$ cat src/rtl/multicycle_controller.sv
`default_nettype none
// multicycle_controller: Moore control unit for a multicycle MIPS datapath.
// FETCH/MEMRD/MEMWR stretch by MEMWAIT cycles; their strobes fire only in the final cycle.
module multicycle_controller #(
  parameter int unsigned MEMWAIT = 0
) (
  input  logic       clk,
  input  logic       reset,
  input  logic [5:0] op,
  input  logic [5:0] funct,
  input  logic       zero,
  output logic       iord,
  output logic       memwrite,
  output logic       irwrite,
  output logic       regdst,
  output logic       memtoreg,
  output logic       regwrite,
  output logic       alusrca,
  output logic       pcen,
  output logic       illegal,
  output logic [1:0] alusrcb,
  output logic [1:0] pcsrc,
  output logic [2:0] alucontrol,
  output logic [3:0] state
);

  typedef enum logic [3:0] {
    S_FETCH    = 4'd0,
    S_DECODE   = 4'd1,
    S_MEMADR   = 4'd2,
    S_MEMRD    = 4'd3,
    S_MEMWB    = 4'd4,
    S_MEMWR    = 4'd5,
    S_EXECUTE  = 4'd6,
    S_ALUWB    = 4'd7,
    S_BRANCH   = 4'd8,
    S_ADDIEXEC = 4'd9,
    S_ADDIWB   = 4'd10,
    S_JUMP     = 4'd11
  } state_t;

  localparam logic [5:0] OP_RTYPE = 6'b000000;
  localparam logic [5:0] OP_LW    = 6'b100011;
  localparam logic [5:0] OP_SW    = 6'b101011;
  localparam logic [5:0] OP_BEQ   = 6'b000100;
  localparam logic [5:0] OP_ADDI  = 6'b001000;
  localparam logic [5:0] OP_J     = 6'b000010;
  localparam logic [3:0] WAIT_LAST = 4'(MEMWAIT);

  state_t     state_q, state_d;
  logic [3:0] wcnt_q, wcnt_d;
  logic       run_q;
  logic       op_known;
  logic       final_d;

  logic       iord_q, memwrite_q, irwrite_q, pcwrite_q, regdst_q, memtoreg_q;
  logic       regwrite_q, alusrca_q, branch_q;
  logic [1:0] alusrcb_q, pcsrc_q, aluop_q;
  logic       iord_d, memwrite_d, irwrite_d, pcwrite_d, regdst_d, memtoreg_d;
  logic       regwrite_d, alusrca_d, branch_d;
  logic [1:0] alusrcb_d, pcsrc_d, aluop_d;

  always_comb begin
    op_known = 1'b0;
    case (op)
      OP_RTYPE, OP_LW, OP_SW, OP_BEQ, OP_ADDI, OP_J: op_known = 1'b1;
      default:                                        op_known = 1'b0;
    endcase
  end

  // run_q low means the FETCH held during reset is only a hold value; the first edge after release enters FETCH fresh.
  always_comb begin
    state_d = state_q;
    wcnt_d  = 4'd0;
    if (!run_q) begin
      state_d = S_FETCH;
    end else if ((state_q == S_FETCH || state_q == S_MEMRD || state_q == S_MEMWR) &&
                 (wcnt_q != WAIT_LAST)) begin
      state_d = state_q;
      wcnt_d  = wcnt_q + 4'd1;
    end else begin
      case (state_q)
        S_FETCH: state_d = S_DECODE;
        S_DECODE: begin
          case (op)
            OP_LW, OP_SW: state_d = S_MEMADR;
            OP_RTYPE:     state_d = S_EXECUTE;
            OP_BEQ:       state_d = S_BRANCH;
            OP_ADDI:      state_d = S_ADDIEXEC;
            OP_J:         state_d = S_JUMP;
            default:      state_d = S_FETCH;
          endcase
        end
        S_MEMADR:   state_d = (op == OP_LW) ? S_MEMRD : S_MEMWR;
        S_MEMRD:    state_d = S_MEMWB;
        S_EXECUTE:  state_d = S_ALUWB;
        S_ADDIEXEC: state_d = S_ADDIWB;
        default:    state_d = S_FETCH;
      endcase
    end
  end

  assign final_d = (wcnt_d == WAIT_LAST);

  always_comb begin
    iord_d     = 1'b0;
    memwrite_d = 1'b0;
    irwrite_d  = 1'b0;
    pcwrite_d  = 1'b0;
    regdst_d   = 1'b0;
    memtoreg_d = 1'b0;
    regwrite_d = 1'b0;
    alusrca_d  = 1'b0;
    branch_d   = 1'b0;
    alusrcb_d  = 2'b00;
    pcsrc_d    = 2'b00;
    aluop_d    = 2'b00;
    case (state_d)
      S_FETCH: begin
        alusrcb_d = 2'b01;
        irwrite_d = final_d;
        pcwrite_d = final_d;
      end
      S_DECODE:  alusrcb_d = 2'b11;
      S_MEMADR: begin
        alusrca_d = 1'b1;
        alusrcb_d = 2'b10;
      end
      S_MEMRD:   iord_d = 1'b1;
      S_MEMWB: begin
        memtoreg_d = 1'b1;
        regwrite_d = 1'b1;
      end
      S_MEMWR: begin
        iord_d     = 1'b1;
        memwrite_d = final_d;
      end
      S_EXECUTE: begin
        alusrca_d = 1'b1;
        aluop_d   = 2'b10;
      end
      S_ALUWB: begin
        regdst_d   = 1'b1;
        regwrite_d = 1'b1;
      end
      S_BRANCH: begin
        alusrca_d = 1'b1;
        aluop_d   = 2'b01;
        pcsrc_d   = 2'b01;
        branch_d  = 1'b1;
      end
      S_ADDIEXEC: begin
        alusrca_d = 1'b1;
        alusrcb_d = 2'b10;
      end
      S_ADDIWB:  regwrite_d = 1'b1;
      S_JUMP: begin
        pcsrc_d   = 2'b10;
        pcwrite_d = 1'b1;
      end
      default: ;
    endcase
  end

  always_ff @(posedge clk or negedge reset) begin
    if (!reset) begin
      state_q    <= S_FETCH;
      wcnt_q     <= 4'd0;
      run_q      <= 1'b0;
      iord_q     <= 1'b0;
      memwrite_q <= 1'b0;
      irwrite_q  <= 1'b0;
      pcwrite_q  <= 1'b0;
      regdst_q   <= 1'b0;
      memtoreg_q <= 1'b0;
      regwrite_q <= 1'b0;
      alusrca_q  <= 1'b0;
      branch_q   <= 1'b0;
      alusrcb_q  <= 2'b01;
      pcsrc_q    <= 2'b00;
      aluop_q    <= 2'b00;
    end else begin
      state_q    <= state_d;
      wcnt_q     <= wcnt_d;
      run_q      <= 1'b1;
      iord_q     <= iord_d;
      memwrite_q <= memwrite_d;
      irwrite_q  <= irwrite_d;
      pcwrite_q  <= pcwrite_d;
      regdst_q   <= regdst_d;
      memtoreg_q <= memtoreg_d;
      regwrite_q <= regwrite_d;
      alusrca_q  <= alusrca_d;
      branch_q   <= branch_d;
      alusrcb_q  <= alusrcb_d;
      pcsrc_q    <= pcsrc_d;
      aluop_q    <= aluop_d;
    end
  end

  always_comb begin
    alucontrol = 3'b010;
    case (aluop_q)
      2'b00: alucontrol = 3'b010;
      2'b01: alucontrol = 3'b110;
      2'b10: begin
        case (funct)
          6'b100000: alucontrol = 3'b010;
          6'b100010: alucontrol = 3'b110;
          6'b100100: alucontrol = 3'b000;
          6'b100101: alucontrol = 3'b001;
          6'b101010: alucontrol = 3'b111;
          default:   alucontrol = 3'b010;
        endcase
      end
      default: alucontrol = 3'b010;
    endcase
  end

  // Branch resolution uses the live zero flag so the PC updates within the BRANCH cycle.
  assign pcen     = reset & (pcwrite_q | (branch_q & zero));
  assign illegal  = reset & run_q & (state_q == S_DECODE) & ~op_known;
  assign iord     = iord_q;
  assign memwrite = reset & memwrite_q;
  assign irwrite  = reset & irwrite_q;
  assign regdst   = regdst_q;
  assign memtoreg = memtoreg_q;
  assign regwrite = reset & regwrite_q;
  assign alusrca  = alusrca_q;
  assign alusrcb  = alusrcb_q;
  assign pcsrc    = pcsrc_q;
  assign state    = state_q;

endmodule
`default_nettype wire

$ cat config.mk
export PLATFORM = asap7
export DESIGN_NAME = multicycle_controller
export DESIGN_NICKNAME = d
export VERILOG_FILES = /design/src/rtl/multicycle_controller.sv
export SDC_FILE = /design/constraint.sdc
export NUM_CORES = 1
export LEC_CHECK = 0
export BUFFER_PORTS_ARGS = -buffer_cell BUFx2_ASAP7_75t_R
export CORE_MARGIN = 1
export CORE_UTILIZATION = 55
export CORNER = BC
export DETAILED_ROUTE_END_ITERATION = 8
export PLACE_DENSITY_LB_ADDON = 0.1
export SYNTH_ARGS = -nofsm -noshare
export SYNTH_HDL_FRONTEND = slang
export SYNTH_SLANG_ARGS = --single-unit
$ cat constraint.sdc
# times in ps, capacitances in fF
create_clock -name clk -period 280 [get_ports clk]
set_input_delay 70 -clock clk [delete_from_list [all_inputs] [get_ports clk]]
set_output_delay 70 -clock clk [all_outputs]
set_load 1 [all_outputs]
* Yosys cells after proc, flatten, opt, wreduce, memory -nomap -nowiden
Cells that the tools add are included.
Widths: inputs -> output; s select.
** Operators by class
- Add/subtract/negate cells :: 1
- Eq/ne operators :: 28
- Muxes and demuxes :: 22
- Bitwise gates (word level) :: 10
- Reduce and logical (&&, ||, !) cells :: 14
** Operators with widths (number)
- $eq 6x6->1 const B :: 6
- $eq 4x3->1 const B :: 6
- $pmux 4 s6 :: 1
- $eq 4x4->1 const B :: 5
- $pmux 4 s5 :: 1
- $eq 4x2->1 const B :: 4
- $mux 4 :: 4
- $logic_not 4->1 :: 3
- $pmux 3 s4 :: 1
- $mux 1 :: 9
- $and 1x1->1 :: 8
- $eq 4x1->1 const B :: 2
- $pmux 2 s2 :: 2
- $eq 6x2->1 const B :: 1
- $eq 6x3->1 const B :: 1
- $eq 6x4->1 const B :: 1
- $logic_not 6->1 :: 1
- $pmux 2 s3 :: 1
- $pmux 3 s2 :: 1
- $reduce_or 2->1 :: 3
- $reduce_or 6->1 :: 1
- $add 4x1->4 const B :: 1
- $reduce_bool 4->1 :: 1
- $reduce_or 4->1 :: 1
- other kinds (9) :: 10
** Storage, ports and cells
- Flip-flop bits (word level) :: 24
- Bits of input ports :: 15
- Output and inout port bits :: 20

* Depth between registers and ports, before layout
Gate-level depths: netlist of the first run.
- Depth in word-level cells :: 9
- Mapped depth :: 9
- Depth with buffers taken out :: 7

* Worst setup path before layout of the first run
OpenSTA, ideal clock, no wires.
- Path type :: input to register
- Start :: input port op[1]
- End :: register regwrite_q
- Data arrival time :: 224.5 ps
- Setup slack :: 40.8 ps
- Stages on the path :: 8
- Cell sequence :: BUFx2 NAND3x1 OAI21x1 AND5x1 AOI211x1 INVx4 AND3x4 AO31x2
** On the way
- Cells in the longest elaborated chain, start to end :: 9
- Elaborated cells between the ends (all ways) :: 17
- Classes of those cells :: 8 x eq/ne; 6 x mux; 3 x reduce/logical
** Ends and longest elaborated chain
- start, declared :: line 9 : input logic [5:0] op,
- $eq 6x6->1 (on tied branches) :: line 85, 94
- $reduce_or 2->1 :: line 85 : case (op)
- $pmux 4 s5 :: line 85
- $pmux 4 s6 (*) :: line 82 : case (state_q)
- $mux 4 (*) :: line 77 : end else if ((state_q == S_FETCH || state_q == S_MEMRD || state_q == S_MEMWR) &&
- $mux 4 (*) :: line 75 : if (!run_q) begin
- net state_d[1] :: line 50 : state_t state_q, state_d;
- $eq 4x4->1 / $eq 4x3->1 (equally long branches) :: line 118 : case (state_d)
- $reduce_or 3->1 (no source line) (*)
- $mux 1 (*) :: line 118
- net regwrite_d :: line 60 : logic regwrite_d, alusrca_d, branch_d;
- end signal, assigned :: line 192 : regwrite_q <= regwrite_d;
- end, declared :: line 57 : logic regwrite_q, alusrca_q, branch_q;
Mark *: on every way through the listed nets, which the timed path passes. The rest lies on a longest branch.

* Worst setup path in the final report of the first run
- Start :: input port op[3]
- End :: output port illegal
** On the way
- Cells in the longest elaborated chain, start to end :: 5
- Elaborated cells between the ends (all ways) :: 10
- Classes of those cells :: 5 x eq/ne; 1 x mux; 2 x bitwise; 2 x reduce/logical
** Ends and longest elaborated chain
- $eq 6x6->1, or another cell as far along :: line 65 : case (op)
- $reduce_or 6->1 (*) :: line 65
- $mux 1 (*) :: line 65
- $not 1->1 (*) :: line 222 : assign illegal = reset & run_q & (state_q == S_DECODE) & ~op_known;
- $and 1x1->1 (*) :: line 222
- end, declared :: line 20 : output logic illegal,
Every way passes the cells marked *; elsewhere a longest branch is shown, timed or not.

==> flow_summary.json, run 1 <==
{
  "io_buffers": 34,
  "syn_area_um2": 21.00,
  "grt_pass1_wl_um": 611,
  "route.m4.wl_um": 31,
  "dp_slack_ps": 16.90,
  "routed-via-count": 1514,
  "r2r_slack_ps": 21,
  "synth_cells": 153,
  "ys_seq_elements": 22,
  "syn_avg_cell_area_um2": 0.1372,
  "nets": 224,
  "worstSkewPairLatency_ps": 36,
  "num_rows": 22,
  "clock_path_buffers": 2,
  "ant_nets": 0,
  "root_buffer": "BUFx2",
  "critPathMaxFanout": 7,
  "core_um2": 36.25,
  "wl_per_cell_um": 1.484,
  "postCtsResizedCells": 0,
  "vias_per_cell": 6.008,
  "grt_max_degree": 16,
  "ys.flop_type": "DFFASRHQNx1",
  "die_w_um": 8.178,
  "overflow": 0,
  "crit_required_ps": 210,
  "die_area_um2": 66.88,
  "drive_above_1_share_pct": 36.54,
  "finalSetupViolCount": 0,
  "drt-total-wl_um": 374,
  "die_h_um": 8.178,
  "worst_ep_arrival_time_ps": 194,
  "r2r_start": "state[2]$_DFF_PN0_",
  "syn_to_final_growth_pct": 19.58,
  "drtPass1Iterations": 2,
  "drt_iter0_markers": 39,
  "outcome": "complete, no violations",
  "cts_tree": "built",
  "first_global_vias": 1455,
  "startpoint_type": "input port",
  "fin_area_um2": 25.11,
  "r2r_end": "regwrite_q$_DFF_PN0_",
  "hold_viol": 0,
  "end_kind": "output pin",
  "grt.total_usage_pct": 6.952,
  "yosys.area.top_type": "DFFASRHQNx1",
  "yosys_warnings": 1,
  "wl_m3_um": 196,
  "placed_cell_area_um2": 24.82,
  "worst_pin_slew_ps": 83.33,
  "max-slew-margin-rel_pct": 73.96,
  "setup_tns_ps": 0,
  "clock.fmax_ghz": 3.792,
  "grt_setup_unrepaired": "false",
  "maxSlewViolCount": 0,
  "cts.sinks": 22,
  "yosysMostFrequentCell": "DFFASRHQNx1",
  "ys_seq_area_share_pct": 39.72,
  "setup_slack_ps": 16.27,
  "netlist-cell-type-count": 37,
  "finalClockSkew_ps": 4.486,
  "reg2regPathDepth": 7,
  "drv_cap": 0,
  "antenna_cells": 0,
  "period_share_pct": 94.19,
  "fin_crit_ps": 263.7,
  "cts_hold_buf": 0,
  "start_util_pct": 57.92,
  "min_path_type": "in -> async",
  "ir_drop_mv": 3.668,
  "synthTopCellsByArea": "DFFASRHQNx1 (40%), AND2x2 (5.0%), AND3x1 (5.0%), NAND2x1 (4.6%), OR3x1 (4.2%)",
  "yosysTopAreaCellShare_pct": 39.72,
  "dp_hpwl_um": 305.8,
  "post-cts-setup-buffers": 0,
  "wl_m2_um": 128,
  "path_class": "in -> out",
  "synthTopCellsByCount": "DFFASRHQNx1 (22), INVx1 (19), AND2x2 (12), AND3x1 (12), NAND2x1 (11)",
  "gp_congestion": 0.5184,
  "power_density_nw_per_um2": 6971,
  "leakage_nw": 13.06,
  "ioPinCount": 35,
  "clkSlewWorstSetupHoldPaths_ps": 30,
  "finalCoreUtilization_pct": 69.27,
  "cts_made_buffers": 3,
  "drc": 0,
  "htreeDepth": 1,
  "async_reset_ff_share_pct": 100.0
}
through the flow:
stage	cells	power (mW)	hold slack [ps]
after floorplan	175	0.1123	44.21
after global placement	248	0.1234	50.11
after detailed placement	248	0.1241	51.61
after CTS	252	0.1752	34.68
after global routing	252	0.1802	34.01
final	252	0.1750	33.11
how the worst max path moves through the flow:
stage	startpoint	end
2_1_floorplan	op[1]	regwrite_q$_DFF_PN0_
3_3_place_gp	op[3]	illegal
3_5_place_dp	op[3]	illegal
4_1_cts	op[3]	illegal
5_1_grt	op[3]	illegal
6_report	op[3]	illegal
per-layer routing:
metal	GRT usage (%)	vias to the layer above	share of wire (%)
M7	0	-	0
M6	0	0	0
M5	2.144	0	4.8
M4	2.167	23	8.3
M3	15.44	84	52
M2	14.00	806	34
M1	-	601	-
cells by family (layout without fill, tap and decap cells):
family | after synthesis | after routing | share of synthesized area, %
xor+xnor | 3 | 3 | 2.292
fa+ha+maj | 1 | 1 | 0.6250
simple gates | 66 | 66 | 29.79
buf+inv | 35 | 68 | 12.78
compound gates | 25 | 25 | 14.58
flops | 22 | 22 | 39.72
other cells | 1 | 23 | 0.2083
worst max-delay path: stages:
cell and delay (ps):
BUFx2 18, XOR2x2 28, NOR2x1 6, OR5x1 37
AND5x1 20, BUFx2 13
cell type report:
cell class | instances | area, µm²
clock buffer | 3 | 0.2187
clock inverter | 1 | 0.07290
fill | 201 | 11.14
inverter | 25 | 1.341
multi-input combinational | 95 | 9.929
sequential | 22 | 8.340
tap | 44 | 1.283
tie | 23 | 1.006
timing repair buffer | 39 | 2.916
cell usage in the layout (no fill, tap or decap), types with 2 or more instances in the layout:
master | Yosys | layout
INVx2 | 2 | 2
AND2x2 | 12 | 12
INVx1 | 19 | 19
AND3x1 | 12 | 12
NOR2x1 | 5 | 5
AOI21x1 | 3 | 3
AND4x1 | 3 | 3
DFFASRHQNx1 | 22 | 22
BUFx3 | 3 | 5
OAI21x1 | 3 | 3
NAND2x1 | 11 | 11
AO32x1 | 3 | 3
AO21x1 | 6 | 6
OR2x2 | 2 | 2
BUFx2 | 4 | 37
XOR2x2 | 2 | 2
AOI211x1 | 3 | 3
AND5x1 | 2 | 2
NAND3x1 | 2 | 2
TIEHIx1 | 1 | 23
OR4x1 | 3 | 3
OA211x2 | 3 | 3
OR3x1 | 10 | 10
INVx4 | 2 | 2
power breakdown:
| group | switching, mW | total (mW) | internal [mW] | leakage, nW |
|---|---|---|---|---|
| sequential | 0.00287 | 0.0789 | 0.0760 | 2.31 |
| combinational | 0.0238 | 0.0430 | 0.0192 | 10.6 |
| clock | 0.0364 | 0.0531 | 0.0167 | 0.179 |
Note: power is estimated with default switching activity, not from simulation.
==> run 2: changes to the inputs <==
--- a/config.mk
+++ b/config.mk
@@ -11,6 +11,7 @@
 export CORNER = BC
 export DETAILED_ROUTE_END_ITERATION = 8
 export PLACE_DENSITY_LB_ADDON = 0.1
+export SETUP_SLACK_MARGIN = 30.0
 export SYNTH_ARGS = -nofsm -noshare
 export SYNTH_HDL_FRONTEND = slang
 export SYNTH_SLANG_ARGS = --single-unit
==> run 2 against run 1 <==
Sequential cell count unchanged. Clock-buffer cell count unchanged. Wire length up 7.2%. Worst hold slack about the same. Clock power up 2%. Clock skew down 0.29 ps. Critical path depth unchanged. Sequential power down 2%. Die area unchanged. Combinational power up 14%. Sequential share of layout area down 1.6 points. First-iteration DRC count up 10%. Critical path type unchanged. Critical endpoint unchanged. Highest routed layer unchanged.
==> flow_summary.json, run 2 (synthesized netlist as in run 1, its figures left out) <==
{
  "outcome": "complete, no violations",
  "overflow": 0,
  "layout_common_cells": "BUFx2 (34), TIEHIx1 (23), DFFASRHQNx1 (22)",
  "cp_slowest_stage_delay_ps": 35,
  "core_um2": 36.25,
  "finalCoreUtilization_pct": 72.69,
  "layout_commonest_cell": "BUFx2",
  "startpoint_type": "input port",
  "crit_path_top_delay_cell": "OR5x1",
  "setup_tns_ps": 0,
  "wl_m3_um": 212,
  "ir_drop_mv": 2.903,
  "grt.total_usage_pct": 7.421,
  "drt-total-wl_um": 401,
  "crit_required_ps": 210,
  "route.m4.wl_um": 35,
  "first_global_vias": 1524,
  "cts_made_buffers": 3,
  "fin_crit_ps": 247.8,
  "die_w_um": 8.178,
  "start_util_pct": 57.92,
  "min_path_type": "in -> async",
  "worstPathCellList": "BUFx12f > XOR2x2 > NOR2x1 > OR5x1 > AND5x1 > BUFx3",
  "worst_ep_arrival_time_ps": 178,
  "wl_per_cell_um": 1.536,
  "nets": 233,
  "max-slew-margin-rel_pct": 76.61,
  "clkSlewWorstSetupHoldPaths_ps": 30,
  "power_density_nw_per_um2": 6859,
  "drc": 0,
  "maxSlewViolCount": 0,
  "crit_buf_inv": 2,
  "drv_cap": 0,
  "worstSkewPairLatency_ps": 36,
  "vias_per_cell": 6.199,
  "num_rows": 22,
  "finalPower_mw": 0.1807,
  "end_kind": "output pin",
  "fillers": 194,
  "die_h_um": 8.178,
  "antenna_cells": 0,
  "io_buffers": 34,
  "routed-via-count": 1618,
  "cts_tree": "built",
  "drive_above_1_share_pct": 39.17,
  "root_buffer": "BUFx2",
  "dp_hpwl_um": 305.8,
  "syn_to_final_growth_pct": 25.49,
  "critPathMaxFanout": 7,
  "finalHoldWorstSlack_ps": 33.11,
  "ioPinCount": 35,
  "period_share_pct": 88.50,
  "hold_viol": 0,
  "die_area_um2": 66.88,
  "drt_iter0_markers": 43,
  "finalSetupViolCount": 0,
  "fin_area_um2": 26.35,
  "cpLargestDelayFamily": "simple AND/OR/NAND/NOR gates",
  "clock_path_buffers": 2,
  "cts_hold_buf": 0,
  "cts.sinks": 22,
  "drtPass1Iterations": 2,
  "grt_max_degree": 16,
  "gp_congestion": 0.5184,
  "wl_m2_um": 133,
  "path_class": "in -> out",
  "grt_setup_unrepaired": "false",
  "clock.fmax_ghz": 4.036,
  "worst_pin_slew_ps": 74.83,
  "htreeDepth": 1,
  "placed_cell_area_um2": 24.82,
  "finalClockSkew_ps": 4.199,
  "grt_pass1_wl_um": 646,
  "ant_nets": 0,
  "leakage_nw": 14.99
}
[run 2: changes by cell type in the layout (fill, tap and decap cells not counted)]
cell	before	now
BUFx2	37	34
BUFx6f	0	4
BUFx3	5	12
BUFx12f	0	1
[run 2: what timing repair did]
action	CTS	global route
setup buffers	8	1
pin swaps	3	3
endpoints found under the setup margin	2	1
resized for setup	2	6
[run 2: worst paths after layout]
| kind | startpoint | end | slack, ps | cells past startpoint |
|---|---|---|---|---|
| worst max-delay path | op[3] | illegal | 32 | 6 |
| worst min-delay path | reset | state[3]$_DFF_PN0_ | 33 | 1 |
| worst max register to register | state[1]$_DFF_PN0_ | pcwrite_q$_DFF_PN0_ | 41 | 7 |
| worst min register to register | wcnt_q[3]$_DFF_PN0_ | wcnt_q[3]$_DFF_PN0_ | 53 | 2 |
| max in group asynchronous | reset | alusrcb[0]$_DFF_PN1_ | 190 | 2 |
| min in group clk | wcnt_q[3]$_DFF_PN0_ | wcnt_q[3]$_DFF_PN0_ | 53 | 2 |
[run 2: report_power, final]
| part | internal, mW | total, mW | switching, mW |
|---|---|---|---|
| clock network | 0.0167 | 0.0540 | 0.0374 |
| logic | 0.0230 | 0.0492 | 0.0262 |
| registers | 0.0760 | 0.0775 | 0.00147 |
| total | 0.116 | 0.181 | 0.0650 |
[run 2: cell type report]
class                   count  area (µm²)  area share, %
well taps                  44       1.283          4.870
inverters                  25       1.341          5.091
clock inverters             1     0.07290         0.2767
multi-input cells          95       9.929          37.69
flip-flops and latches     22       8.340          31.65
repair buffers             48       4.155          15.77
tie cells                  23       1.006          3.818
clock buffers               3      0.2187         0.8301
[run 2: layer usage]
| metal | GRT usage, % | part of all wire, % |
|---|---|---|
| M2 | 14.57 | 33 |
| M3 | 16.64 | 53 |
| M4 | 2.291 | 8.7 |
| M5 | 2.534 | 5.0 |
| M6 | 0 | 0 |
| M7 | 0 | 0 |
[run 2: per-stage QoR]
step                std cells  worst slack, ps
finish                    261            32.20
floorplan                 175            40.78
CTS                       260            30.43
global placement          248            18.92
global route              261            29.82
detailed placement        248            16.90
[run 2: worst reg2reg max path, stage delays in order, from the launching register on]
cell,delay [ps]
DFFASRHQNx1,52
BUFx3,21
INVx5,9
OR3x2,19
AND4x2,35
AO32x1,50
NOR2x1,25
AO32x1,24
==> run 3: changes to the inputs <==
--- a/config.mk
+++ b/config.mk
@@ -10,7 +10,7 @@
 export CORE_UTILIZATION = 55
 export CORNER = BC
 export DETAILED_ROUTE_END_ITERATION = 8
-export PLACE_DENSITY_LB_ADDON = 0.1
+export PLACE_DENSITY = 0.9
 export SETUP_SLACK_MARGIN = 30.0
 export SYNTH_ARGS = -nofsm -noshare
 export SYNTH_HDL_FRONTEND = slang
==> constraint.sdc (replaced) <==
# times in ps, capacitances in fF
create_clock -name clk -period 285 [get_ports clk]
set_input_delay 71.25 -clock clk [delete_from_list [all_inputs] [get_ports clk]]
set_output_delay 71.25 -clock clk [all_outputs]
set_load 1 [all_outputs]
==> run 3 against run 2 <==
Via count shrank 2.3%. Worst setup slack gained 0.18 ps. Clock power shrank 11%. Cell count shrank 1.5%. Sequential power is essentially flat. Worst hold slack gained 2.2 ps. First-iteration DRC count shrank 40%. Critical path depth is the same. Largest cell class unchanged.
==> flow_summary.json, run 3 (synthesized netlist as in run 1, its figures left out) <==
{
  "hold_viol": 0,
  "clock.fmax_ghz": 3.959,
  "critPathMaxFanout": 6,
  "maxSlewViolCount": 0,
  "finalSetupViolCount": 0,
  "clock_path_buffers": 2,
  "routed-via-count": 1581,
  "worst_ep_arrival_time_ps": 181,
  "num_rows": 22,
  "leakage_nw": 14.25,
  "drt_iter0_markers": 26,
  "top_layer_used": "M5",
  "startpoint_type": "input port",
  "die_h_um": 8.178,
  "worst_pin_slew_ps": 72.80,
  "grt_setup_unrepaired": "false",
  "outcome": "complete, no violations",
  "ir_drop_mv": 2.542,
  "cpLargestDelayFamily": "simple AND/OR/NAND/NOR gates",
  "antenna_cells": 0,
  "max-slew-margin-rel_pct": 77.25,
  "route.m4.wl_um": 34,
  "cts.sinks": 22,
  "start_util_pct": 57.92,
  "crit_path_top_delay_cell": "OR5x1",
  "core_um2": 36.25,
  "clkSlewWorstSetupHoldPaths_ps": 26,
  "grt_max_degree": 16,
  "die_area_um2": 66.88,
  "cts_made_buffers": 3,
  "wl_m3_um": 202,
  "first_global_vias": 1464,
  "cts_tree": "built",
  "worstSkewPairLatency_ps": 35,
  "power_density_nw_per_um2": 6589,
  "ant_nets": 0,
  "drc": 0,
  "nets": 230,
  "setup_tns_ps": 0,
  "min_path_type": "in -> async",
  "wl_m2_um": 122,
  "finalClockSkew_ps": 2.837,
  "worstPathCellList": "BUFx4f > XOR2x2 > NOR2x1 > OR5x1 > AND5x1 > BUFx2",
  "wl_per_cell_um": 1.494,
  "ioPinCount": 35,
  "gp_congestion": 0.4710,
  "drt-total-wl_um": 384,
  "drive_above_1_share_pct": 38.03,
  "vias_per_cell": 6.152,
  "drtPass1Iterations": 2,
  "drv_cap": 0,
  "crit_required_ps": 214,
  "root_buffer": "BUFx2",
  "grt.total_usage_pct": 7.216,
  "overflow": 0,
  "cp_slowest_stage_delay_ps": 35,
  "dp_hpwl_um": 298.8,
  "end_kind": "output pin",
  "io_buffers": 34,
  "htreeDepth": 1,
  "layout_common_cells": "BUFx2 (35), TIEHIx1 (23), DFFASRHQNx1 (22)",
  "layout_commonest_cell": "BUFx2",
  "syn_to_final_growth_pct": 22.85,
  "path_class": "in -> out",
  "crit_buf_inv": 2,
  "grt_pass1_wl_um": 634,
  "period_share_pct": 88.64,
  "fin_crit_ps": 252.6,
  "die_w_um": 8.178,
  "finalCoreUtilization_pct": 71.16
}
==> run 3: layout make-up <==
| cell class | count | area [µm²] |
|---|---|---|
| inverters | 25 | 1.341 |
| repair buffers | 45 | 3.674 |
| well taps | 44 | 1.283 |
| fillers | 190 | 10.45 |
| tie cells | 23 | 1.006 |
| clock buffers | 3 | 0.2187 |
| multi-input cells | 95 | 9.929 |
| flip-flops and latches | 22 | 8.340 |
==> run 3: worst paths after layout <==
| path | start | end | slack, ps | cells after the start |
|---|---|---|---|---|
| setup / recovery | op[2] | illegal | 32 | 6 |
| hold / removal | reset | wcnt_q[1]$_DFF_PN0_ | 35 | 1 |
| setup reg to reg | state[0]$_DFF_PN0_ | iord$_DFF_PN0_ | 47 | 7 |
| hold reg to reg | wcnt_q[2]$_DFF_PN0_ | wcnt_q[2]$_DFF_PN0_ | 51 | 2 |
| max in group asynchronous | reset | branch_q$_DFF_PN0_ | 187 | 3 |
| min in group clk | wcnt_q[2]$_DFF_PN0_ | wcnt_q[2]$_DFF_PN0_ | 51 | 2 |
==> run 3: metal layers <==
metal | global-route usage (%) | up-vias
M4 | 1.858 | 32
M1 | - | 612
M2 | 14.88 | 841
M7 | 0 | -
M5 | 2.924 | 0
M6 | 0 | 0
M3 | 15.54 | 96
==> run 3: stage by stage <==
step / area [µm²] / setup WS [ps] / hold slack, ps / instances / power, mW
2_1_floorplan: 21.96 / 44.53 / 45.46 / 175 / 0.1103
3_3_place_gp: 24.90 / 20.68 / 50.14 / 249 / 0.1216
3_5_place_dp: 24.90 / 19.65 / 50.96 / 249 / 0.1222
4_1_cts: 25.37 / 31.94 / 36.75 / 254 / 0.1688
5_1_grt: 25.79 / 29.82 / 35.24 / 257 / 0.1755
6_report: 25.79 / 32.38 / 35.34 / 257 / 0.1699
==> run 3: timing repair <==
action / 4_1_cts / 5_1_grt
hold buffers: 0 / 0
setup endpoints to repair: 1 / 2
pin swaps: 1 / 4
setup buffers: 2 / 3
gates resized for setup: 1 / 4
==> run 3: power by group <==
group          internal, mW  total [mW]  switching (mW)
registers            0.0747      0.0773         0.00260
clock network        0.0145      0.0483          0.0338
logic                0.0205      0.0444          0.0239
